[src/rtl/seq_match_scheduler.sv]
// Round-robin scheduler sharing one programmable bit-pattern matcher across NCH serial channels.
// Optional per-channel saturating match counters are built when SEQ_MATCH_CNT_EN is defined.
module seq_match_scheduler #(
  parameter int NCH = 4,
  parameter int PW  = 8,
  parameter int CW  = 16
) (
  input  logic                      clk,
  input  logic                      rst,
  input  logic                      enable,
  input  logic [NCH-1:0]            ch_valid,
  input  logic [NCH-1:0]            ch_din,
  output logic [NCH-1:0]            ch_ready,
  input  logic                      cfg_we,
  input  logic [PW-1:0]             cfg_pattern,
  input  logic [$clog2(PW+1)-1:0]   cfg_len,
  input  logic                      cfg_overlap,
  output logic                      cfg_err,
  output logic                      match_valid,
  output logic [$clog2(NCH)-1:0]    match_ch
`ifdef SEQ_MATCH_CNT_EN
  ,
  input  logic [$clog2(NCH)-1:0]    cnt_sel,
  output logic [CW-1:0]             cnt_data
`endif
);

  localparam int CHW = $clog2(NCH);
  localparam int LW  = $clog2(PW + 1);

  if (NCH < 2 || NCH > 16 || PW < 2 || CW < 1) begin : g_bad_param
    $error("seq_match_scheduler: parameter out of range");
  end

  logic [CHW-1:0] ptr;
  logic [PW-1:0]  pat;
  logic [LW-1:0]  len;
  logic           ovl;
  logic [PW-1:0]  hist [NCH];
  logic [LW-1:0]  fill [NCH];

  logic           found;
  logic [CHW-1:0] cand;
  logic [CHW-1:0] g_idx;
  logic           xfer;
  logic           accept;
  logic [PW-1:0]  mask;
  logic [PW-1:0]  hist_nx;
  logic [LW-1:0]  fill_nx;
  logic           hit;

  // NOTE: every signal driven here gets a default first so no path leaves it unassigned (no latch).
  always_comb begin
    found    = 1'b0;
    cand     = '0;
    g_idx    = '0;
    ch_ready = '0;
    for (int k = 1; k <= NCH; k++) begin
      cand = CHW'((int'(ptr) + k) % NCH);
      if (!found && ch_valid[cand]) begin
        found = 1'b1;
        g_idx = cand;
      end
    end
    if (enable && found) ch_ready[g_idx] = 1'b1;
  end

  always_comb begin
    mask = '0;
    for (int b = 0; b < PW; b++) mask[b] = (b < int'(len));
  end

  assign xfer    = enable && found;
  assign accept  = cfg_we && !enable && (cfg_len != '0) && (int'(cfg_len) <= PW);
  assign hist_nx = {hist[g_idx][PW-2:0], ch_din[g_idx]};
  assign fill_nx = (fill[g_idx] < len) ? fill[g_idx] + LW'(1) : len;
  assign hit     = xfer && (fill_nx >= len) && ((hist_nx & mask) == (pat & mask));

  // NOTE: state registers use non-blocking assignments so every flop samples pre-edge values.
  // NOTE: histories and fill counts are small flop arrays that must reset, unlike a RAM.
  always_ff @(posedge clk or posedge rst) begin
    if (rst) begin
      ptr         <= CHW'(NCH - 1);
      pat         <= '0;
      len         <= LW'(1);
      ovl         <= 1'b0;
      cfg_err     <= 1'b0;
      match_valid <= 1'b0;
      match_ch    <= '0;
      for (int i = 0; i < NCH; i++) begin
        hist[i] <= '0;
        fill[i] <= '0;
      end
    end else begin
      cfg_err     <= cfg_we && !accept;
      match_valid <= hit;
      if (hit) match_ch <= g_idx;
      if (accept) begin
        pat <= cfg_pattern;
        len <= cfg_len;
        ovl <= cfg_overlap;
        ptr <= CHW'(NCH - 1);
        for (int i = 0; i < NCH; i++) begin
          hist[i] <= '0;
          fill[i] <= '0;
        end
      end else if (xfer) begin
        ptr         <= g_idx;
        hist[g_idx] <= hist_nx;
        // Non-overlapping mode restarts the count so the next match needs len fresh bits.
        fill[g_idx] <= (hit && !ovl) ? '0 : fill_nx;
      end
    end
  end

`ifdef SEQ_MATCH_CNT_EN
  logic [CW-1:0] cnt [NCH];

  always_ff @(posedge clk or posedge rst) begin
    if (rst) begin
      for (int i = 0; i < NCH; i++) cnt[i] <= '0;
    end else if (accept) begin
      for (int i = 0; i < NCH; i++) cnt[i] <= '0;
    end else if (hit && cnt[g_idx] != '1) begin
      cnt[g_idx] <= cnt[g_idx] + CW'(1);
    end
  end

  assign cnt_data = (int'(cnt_sel) < NCH) ? cnt[cnt_sel] : '0;
`endif

endmodule

[config.mk]
export PLATFORM = asap7
export DESIGN_NAME = seq_match_scheduler
export DESIGN_NICKNAME = d
export VERILOG_FILES = /design/src/rtl/seq_match_scheduler.sv
export SDC_FILE = /design/constraint.sdc
export NUM_CORES = 1
export LEC_CHECK = 0
export BUFFER_PORTS_ARGS = -buffer_cell BUFx2_ASAP7_75t_R
export CAP_MARGIN = 40
export CELL_PAD_IN_SITES_DETAIL_PLACEMENT = 0
export CELL_PAD_IN_SITES_GLOBAL_PLACEMENT = 1
export CORE_MARGIN = 3
export CORE_UTILIZATION = 45
export CORNER = BC
export CTS_CLUSTER_DIAMETER = 10
export DETAILED_ROUTE_END_ITERATION = 8
export HOLD_SLACK_MARGIN = 12.0
export PLACE_DENSITY_LB_ADDON = 0.1
export SLEW_MARGIN = 20
export SYNTH_ARGS = -nofsm -noshare
export SYNTH_HDL_FRONTEND = slang
export SYNTH_SLANG_ARGS = --single-unit
[constraint.sdc]
# times in ps, capacitances in fF
create_clock -name clk -period 720 [get_ports clk]
set_input_delay 72 -clock clk [delete_from_list [all_inputs] [get_ports clk]]
set_output_delay 72 -clock clk [all_outputs]
set_load 3 [all_outputs]
==> results of run 1 <==
[final timing paths]
| path | startpoint | slack [ps] | depth (start not counted) | end |
|---|---|---|---|---|
| setup / recovery | ptr[1] | 228 | 6 | ch_ready[3] |
| hold / removal | rst | 35 | 2 | match_ch[0] |
| setup reg to reg | ptr[1] | 270 | 10 | fill[13] |
| hold reg to reg | hist[3] | 46 | 2 | hist[3] |
| max in group asynchronous | rst | 600 | 4 | ptr[1] |
| min in group clk | cfg_we | 37 | 2 | cfg_err |
[cell type report]
class | instances | share of cell area
well taps | 86 | 0.0345
tie cells | 63 | 0.0379
clock buffers | 15 | 0.0273
flip-flops and latches | 63 | 0.328
multi-input cells | 324 | 0.490
repair buffers | 38 | 0.0525
inverters | 47 | 0.0287
clock inverters | 1 | 0.00100
[metrics by stage]
| step | std cells | hold slack (ps) | power [W] | utilization | setup slack (ps) |
|---|---|---|---|---|---|
| after floorplan | 529 | 44.6 | 0.000601 | - | 353 |
| after global placement | 615 | 46.0 | 0.000645 | 0.502 | 264 |
| after detailed placement | 621 | 46.1 | 0.000648 | 0.512 | 265 |
| after CTS | 637 | 33.4 | 0.000765 | 0.527 | 232 |
| after global routing | 637 | 32.7 | 0.000790 | 0.527 | 212 |
| final | 637 | 34.9 | 0.000765 | 0.527 | 228 |
[registers in the layout, indices dropped and copies added, names as in the netlist]
name / flops
match_ch: 2
ptr: 2
cfg_err: 1
pat: 8
fill: 16
ovl: 1
hist: 28
len: 4
match_valid: 1
[power by group]
part	internal, W	switching [W]	leakage [nW]	total [W]
Sequential	0.000195	0.0000412	7.20	0.000236
Clock	0.0000693	0.0000478	1.69	0.000117
Combinational	0.000212	0.000199	29.2	0.000412
Total	0.000477	0.000288	38.1	0.000765
[metal layers]
metal	vias to the layer above	global-route usage	wire, um
M1	1776	-	-
M3	326	0.119	781
M7	-	0	0
M2	2737	0.136	611
M5	0	0.0199	54
M4	40	0.0190	171
M6	0	0	0
[cell families after synthesis]
| logic type | after synthesis |
|---|---|
| AND/OR/NAND/NOR | 156 |
| XOR/XNOR | 12 |
| other | 1 |
| buffers and inverters | 79 |
| adder cells (fa/ha/maj) | 1 |
| flip-flops | 63 |
| AO/OA/AOI/OAI | 155 |
[placed cells by master (no fill, tap or decap), types with 8 or more instances in the layout]
master	count
BUFx4	9
AND3x1	20
AO32x1	18
INVx1	45
NAND2x1	17
AND2x2	34
OR3x1	27
OR2x2	16
XNOR2x2	9
OR4x1	10
OAI21x1	28
AO21x1	27
DFFASRHQNx1	63
OR5x1	8
OA21x2	44
TIEHIx1	63
AO31x2	9
BUFx2	33
==> summary.md, run 1 <==
| Metric | Value |
|---|---|
| Run status | `finished clean` |
| CP max stage delay | `74 ps` |
| Vias per cell | `7.66` |
| Clock sink count | `63` |
| Maximum vdd drop | `2.45 mV` |
| Total number of vias | `between 4k and 5k` |
| DRC violations left | `0` |
| Placed Area | `~71 um^2` |
| Cell family with most CP delay | `simple AND/OR/NAND/NOR gates` |
| Final min period | `about 490 ps` |
| First-pass GRT wire length | `2470 um` |
| H-tree levels | `3` |
| Starting density of the core | `0.466` |
| Primary FF master, synth | `DFFASRHQNx1` |
| Number of diodes | `0` |
| CP Class | `register to primary output` |
| Slew HR | `0.605` |
| Largest net degree at the start of global routing | `31` |
| Mapped cell area | `64.3 um^2` |
| Core Rows | `43` |
| Core area | `138 um^2` |
| Count of input and output buffers | `32` |
| Post-synthesis adder-cell area fraction | `0.00204` |
| Worst Path Required | `648 ps` |
| Mapped Cells | `467` |
| Most frequent cell after synthesis | `DFFASRHQNx1` |
| Simple-Gate Fraction of Synth Area | `0.232` |
| Crit-path most repeated cell | `INVx1` |
| Worst skew pair latency | `roughly 47 ps` |
| Finished Cell Area | `72.7 um^2` |
| Compound-Gate Fraction of Synth Area | `0.290` |
| Synth area leaders | `DFFASRHQNx1 37%, OA21x2 7.0%, OAI21x1 5.1%` |
| CTS tree | `built` |
| Critical path, cell by cell | `INVx1, NAND2x1, AND3x1, OR3x1, INVx1, BUFx2` |
| Hold Path Class | `input pin to async pin` |
| Post-synth cell types | `43` |
| Grt total ovfl | `0` |
| Final #Nets | `about 570` |
| Avg WL per Cell | `2.54 um` |
| First-pass DRT Iterations | `4` |
| Starting DRT DRC Count | `80` |
| Share of layout cells above drive strength 1 | `0.352` |
| Routed Antenna Nets | `0` |
| Crit path DAT | `420 ps` |
| CP startpoint kind | `register` |
| Area leader, netlist | `DFFASRHQNx1` |
| Setup TNS | `0 ps` |
| Tcrit/Tclk final | `0.684` |
| F_max | `2030 MHz` |
| Total GRT Usage | `0.0604` |
| Slowest cell on crit path | `DFFASRHQNx1` |
| Final hold viol count | `0` |
| Crit path max fanout | `17` |
| Synth Register Bits | `63` |
| Multi-input gate area | `35.6 um^2` |
| Die H | `18.0 um` |
| Xor and xnor fraction of the mapped netlist area | `0.0302` |
| Leakage | `38.1 nW` |
| Syn_area_per_cell | `0.138 um^2` |
| Crit end category | `primary output` |
| Vias in the first global route | `4429` |
| Skew final | `around 3.6 ps` |
| Sequential cell area | `around 24 um^2` |
| Drt total wl | `1620 um` |
| Commonest cells post-synth | `63 x DFFASRHQNx1, 46 x INVx1, 44 x OA21x2` |
| GPL Wtd Cong | `0.551` |
| Clock Pin Slew Worst Setup and Hold Paths | `15 ps` |
| Final setup fails | `0` |
| Worst-Margin Slew | `126 ps` |
| Ys Warns | `1` |
| CTS Buffer Depth | `2` |
| RSZ-0062 raised after global routing | `no` |
| Worst Path Buf+Inv | `3` |
| Post-DP HPWL | `1180 um` |
| Final slew viol count | `0` |
| Cts repair resizes | `0` |
| Clk root buf | `BUFx4` |
| Main combinational cell family by area after synthesis | `compound AO/OA/AOI/OAI gates` |
| MaxCap Viol Count | `0` |
| Async SR Flop Fraction | `1.00` |
| Cts bufs inserted | `9` |
| Filler Cell Count | `760` |
| Yosys top cell area share | `0.371` |
| # IOs | `33` |
| Post-CTS Setup Inserts | `0` |
| Cts hold-fix bufs | `0` |
| Post-synthesis sequential area ratio | `0.371` |
| PwrDens | `10500 nW/um^2` |
| Die W | `18.0 um` |
| Area of the die | `322 um^2` |
| Area growth syn-to-layout | `13.1%` |
No activity file was read; power rests on OpenSTA's default activity.
==> inputs of run 2 (changes only) <==
==> constraint.sdc (replaced) <==
# times in ps, capacitances in fF
create_clock -name clk -period 445 [get_ports clk]
set_input_delay 44.5 -clock clk [delete_from_list [all_inputs] [get_ports clk]]
set_output_delay 44.5 -clock clk [all_outputs]
set_load 3 [all_outputs]
==> run 2 against run 1 <==
Effect of this change: setup slack worse by 180 ps; die area is the same; hold slack lost 15 ps; flip-flop and latch count unchanged; clock skew decreased by 0.71 ps; sequential power is 60% higher; final area grew 0.62%; core utilization increased by 0.33 points; wire length grew 2.9%; clock power increased by 60%; critical path type is now register to register; largest cell class unchanged.
==> summary.md, run 2 (synthesis gave the netlist of run 1 again) <==
| Metric | Value |
|---|---|
| MaxCap Viol Count | `0` |
| Post-CTS Setup Inserts | `0` |
| Clock Pin Slew Worst Setup and Hold Paths | `16 ps` |
| Core Rows | `43` |
| Setup TNS | `0 ps` |
| Worst Path Required | `approximately 490 ps` |
| Crit end category | `register` |
| Sw Ratio | `0.380` |
| Drt total wl | `1670 um` |
| Slew HR | `0.529` |
| Share of layout cells above drive strength 1 | `0.370` |
| Vias in the first global route | `4427` |
| Worst setup margin | `49.0 ps` |
| Dpl ws | `56.6 ps` |
| CTS tree | `built` |
| Largest net degree at the start of global routing | `40` |
| DRC violations left | `0` |
| Final #Nets | `588` |
| Clk root buf | `BUFx4` |
| Crit path max fanout | `16` |
| Hold Path Class | `input pin to async pin` |
| Cts bufs inserted | `9` |
| Starting density of the core | `0.466` |
| Starting DRT DRC Count | `142` |
| Comb power frac | `0.545` |
| CP startpoint kind | `register` |
| Count of input and output buffers | `32` |
| Cts repair resizes | `0` |
| Vias per cell | `7.71` |
| Die H | `approximately 18 um` |
| Run status | `finished clean` |
| Total GRT Usage | `0.0628` |
| Final slew viol count | `0` |
| Finished Cell Area | `73.2 um^2` |
| Top layer in use | `M5` |
| Net switching power | `0.000472 W` |
| First-pass DRT Iterations | `4` |
| Top reg by flops | `hist` |
| Fin util | `0.531` |
| Power Total | `0.00124 W` |
| F_max | `2530 MHz` |
| Tcrit/Tclk final | `0.890` |
| Most frequent cells in the layout | `63 x DFFASRHQNx1, 63 x TIEHIx1, 45 x INVx1` |
| Area growth syn-to-layout | `13.8%` |
| Leakage | `38.2 nW` |
| Grt total ovfl | `0` |
| # IOs | `33` |
| CP Class | `register to register` |
| First-pass GRT wire length | `approximately 2500 um` |
| Core area | `138 um^2` |
| WL M4 | `168 um` |
| Routed Antenna Nets | `0` |
| Area of the die | `322 um^2` |
| Maximum vdd drop | `between 4 and 5 mV` |
| Final hold viol count | `0` |
| Final min period | `396 ps` |
| Max reg flops | `28` |
| GPL Wtd Cong | `about 0.57` |
| WL M3 | `808 um` |
| Crit path DAT | `439 ps` |
| Final setup fails | `0` |
| H-tree levels | `3` |
| Cts hold-fix bufs | `6` |
| Avg WL per Cell | `about 2.6 um` |
| PwrDens | `17000 nW/um^2` |
| M2 wire length | `between 600 and 700 um` |
| RSZ-0062 raised after global routing | `no` |
| Worst skew pair latency | `47 ps` |
| Power share of the clock group | `0.151` |
| Filler Cell Count | `between 700 and 800` |
| Number of diodes | `0` |
| Clock sink count | `63` |
| Post-DP HPWL | `between 1000 and 1500 um` |
| Die W | `roughly 18 um` |
| Sequential Power Share | `0.304` |
| Skew final | `between 2 and 3 ps` |
| Worst-Margin Slew | `between 150 and 200 ps` |
| Placed Area | `about 71 um^2` |
| CTS Buffer Depth | `2` |
| Total number of vias | `5037` |
| Int Pwr | `0.000770 W` |
| Largest registers | `hist x28, fill x16, pat x8` |
==> run 2: cell type report <==
class	count	area, um^2	area share
Clock buffer	14	1.87	0.0255
Clock inverter	1	0.0875	0.00120
Inverter	47	2.08	0.0285
Multi-Input combinational cell	324	35.6	0.487
Sequential cell	63	23.9	0.326
Tap cell	86	2.51	0.0343
Tie cell	63	2.76	0.0376
Timing Repair Buffer	55	4.37	0.0598
==> run 2: path summary, 6_finish.rpt <==
path	from	end	slack, ps	cells past startpoint
max	ptr[1]	fill[8]	49	10
min	rst	hist[6]	19	2
max reg2reg	ptr[1]	fill[8]	49	10
min reg2reg	hist[3]	hist[3]	46	2
max in group asynchronous	rst	hist[13]	344	3
min in group clk	cfg_pattern[7]	pat[7]	21	3
==> run 2: per-stage QoR <==
step / std cells / hold slack [ps]
2_1_floorplan: 529 / 44.6
3_3_place_gp: 630 / 45.7
3_5_place_dp: 632 / 45.9
4_1_cts: 653 / 19.8
5_1_grt: 653 / 18.1
6_report: 653 / 19.4
==> run 2: power groups by stage <==
stage               logic, W  registers, W  clock network (W)
detailed placement  0.000669      0.000383                  0
global placement    0.000667      0.000382                  0
floorplan           0.000601      0.000371                  0
CTS                 0.000672      0.000378           0.000190
global route        0.000703      0.000383           0.000197
finish              0.000676      0.000378           0.000187
==> run 2: routing by layer <==
metal,global-route usage,up-vias
M1,-,1810
M2,0.145,2856
M3,0.122,330
M4,0.0185,41
M5,0.0199,0
M6,0,0
M7,0,-
==> run 2: critical path: stages (launching register included) <==
cell and delay [ps]:
DFFASRHQNx1 62, INVx1 29, AND2x2 36, OR3x1 45
AND2x4 23, OA211x2 22, OR5x1 34, OR4x1 28
AO21x2 23, OR4x2 46, AO32x1 32
==> inputs of run 3 (changes only) <==
--- a/config.mk
+++ b/config.mk
@@ -7,15 +7,13 @@
 export LEC_CHECK = 0
 export BUFFER_PORTS_ARGS = -buffer_cell BUFx2_ASAP7_75t_R
 export CAP_MARGIN = 40
-export CELL_PAD_IN_SITES_DETAIL_PLACEMENT = 0
-export CELL_PAD_IN_SITES_GLOBAL_PLACEMENT = 1
 export CORE_MARGIN = 3
 export CORE_UTILIZATION = 45
 export CORNER = BC
 export CTS_CLUSTER_DIAMETER = 10
 export DETAILED_ROUTE_END_ITERATION = 8
 export HOLD_SLACK_MARGIN = 12.0
-export PLACE_DENSITY_LB_ADDON = 0.1
+export PLACE_DENSITY = 0.67
 export SLEW_MARGIN = 20
 export SYNTH_ARGS = -nofsm -noshare
 export SYNTH_HDL_FRONTEND = slang
==> run 3 against run 2 <==
Effect of this change: register-to-register slack got worse by 12 ps; setup slack got worse by 20 ps; critical path type is now register to primary output; critical endpoint is now ch_ready[0]; clock-buffer cell count did not move; clock skew rose by 0.11 ps.
==> summary.md, run 3 (synthesis gave the netlist of run 1 again) <==
| Metric | Value |
|---|---|
| Final #Nets | `587` |
| Core area | `138 um^2` |
| Slew HR | `0.658` |
| M4 usage | `0.0159` |
| Cts repair resizes | `0` |
| Run status | `finished clean` |
| Final slew viol count | `0` |
| M2 global-route usage | `0.126` |
| Final setup fails | `0` |
| Starting density of the core | `0.466` |
| CTS Buffer Depth | `2` |
| Avg WL per Cell | `2.38 um` |
| MaxCap Viol Count | `0` |
| Largest registers | `hist x28, fill x16, pat x8` |
| CP Class | `register to primary output` |
| Count of input and output buffers | `32` |
| Total GRT Usage | `0.0583` |
| Setup TNS | `0 ps` |
| Post-DP HPWL | `1160 um` |
| Gr busiest metal | `M2` |
| Max reg flops | `28` |
| Tcrit/Tclk final | `0.935` |
| Die H | `~18 um` |
| Area growth syn-to-layout | `14.5%` |
| Starting DRT DRC Count | `152` |
| Cts bufs inserted | `9` |
| Crit end category | `primary output` |
| Top reg by flops | `hist` |
| Crit path DAT | `between 300 and 400 ps` |
| Area of the die | `~320 um^2` |
| PwrDens | `16600 nW/um^2` |
| Leakage | `38.6 nW` |
| Filler Cell Count | `slightly above 700` |
| Core Rows | `43` |
| Skew final | `~3 ps` |
| Total number of vias | `4982` |
| Worst skew pair latency | `between 40 and 50 ps` |
| Maximum vdd drop | `roughly 4.2 mV` |
| H-tree levels | `3` |
| GPL Wtd Cong | `just under 0.6` |
| CTS tree | `built` |
| Vias per cell | `7.63` |
| Worst-Margin Slew | `between 100 and 150 ps` |
| F_max | `2400 MHz` |
| DP Cell Count | `630` |
| Die W | `18.0 um` |
| Flop-to-flop setup slack | `37 ps` |
| Drt total wl | `1550 um` |
| RSZ-0062 raised after global routing | `no` |
| CP startpoint kind | `register` |
| Largest net degree at the start of global routing | `25` |
| Worst Path Required | `401 ps` |
| Clk root buf | `BUFx4` |
| Clock sink count | `63` |
| Fin cells | `between 600 and 700` |
| Most frequent cells in the layout | `63 x DFFASRHQNx1, 63 x TIEHIx1, 45 x INVx1` |
| First-pass GRT wire length | `2410 um` |
| Clock Pin Slew Worst Setup and Hold Paths | `16 ps` |
| DRC violations left | `0` |
| Final min period | `roughly 420 ps` |
| Number of diodes | `0` |
| # IOs | `33` |
| Final hold viol count | `0` |
| Crit path max fanout | `15` |
| Share of layout cells above drive strength 1 | `0.370` |
| Global routing M3 resource utilization | `0.119` |
| Vias in the first global route | `4549` |
| Routed Antenna Nets | `0` |
| Hold Path Class | `input pin to register` |
| First-pass DRT Iterations | `4` |
| Grt total ovfl | `0` |
run 3: cell count changes in the layout (fill, tap and decap cells not counted), sizes merged:
cell,previous run,this run
BUF,69,68
INV,48,49
run 3: area by class of cell:
| type | count | area, um^2 | area share |
|---|---|---|---|
| sequential | 63 | 23.9 | 0.324 |
| timing repair buffer | 54 | 4.97 | 0.0675 |
| clock buffer | 14 | 1.65 | 0.0224 |
| clock inverter | 2 | 0.146 | 0.00198 |
| tie | 63 | 2.76 | 0.0374 |
| tap | 86 | 2.51 | 0.0341 |
| inverter | 47 | 2.08 | 0.0283 |
| multi-input combinational | 324 | 35.6 | 0.484 |
run 3: critical path, stage by stage, from the launching register on:
cell,delay [ps]
DFFASRHQNx1,63
INVx1,31
AND2x2,37
OR3x1,48
OR3x1,64
INVx1,47
BUFx2,27
run 3: routing by layer:
metal | wire [um] | vias to the layer above
M1 | - | 1809
M2 | 543 | 2767
M3 | 779 | 361
M4 | 166 | 45
M5 | 65 | 0
M6 | 0 | 0
M7 | 0 | -
run 3: path summary, 6_finish.rpt:
kind | startpoint | endpoint | cells after the start
setup / recovery | ptr[1] | ch_ready[0] | 6
hold / removal | cfg_pattern[6] | pat[6] | 3
setup reg to reg | ptr[1] | fill[2] | 10
hold reg to reg | hist[27] | hist[27] | 2
max in group asynchronous | rst | hist[27] | 5
min in group asynchronous | rst | match_ch[1] | 3
run 3: metrics by stage:
stage          setup WS, ps  hold slack [ps]  power (W)   util  instance area (um^2)
4_1_cts                31.0             19.6    0.00122  0.534                  73.6
3_5_place_dp           46.1             45.9    0.00105  0.517                  71.3
3_3_place_gp           48.7             46.0    0.00104  0.508                  70.1
5_1_grt                15.4             18.1    0.00126  0.534                  73.6
6_report               28.9             20.6    0.00122  0.534                  73.6
2_1_floorplan          90.4             44.6   0.000972      -                  67.0
run 3: where the power goes:
part           switching [W]  internal (W)
logic               0.000325      0.000347
clock network      0.0000787     0.0000911
registers          0.0000619      0.000316
run 3: what timing repair did:
action / in CTS / in global routing
setup buffers: 0 / 0
hold buffers: 7 / 0
endpoints found under the hold margin: 13 / 0
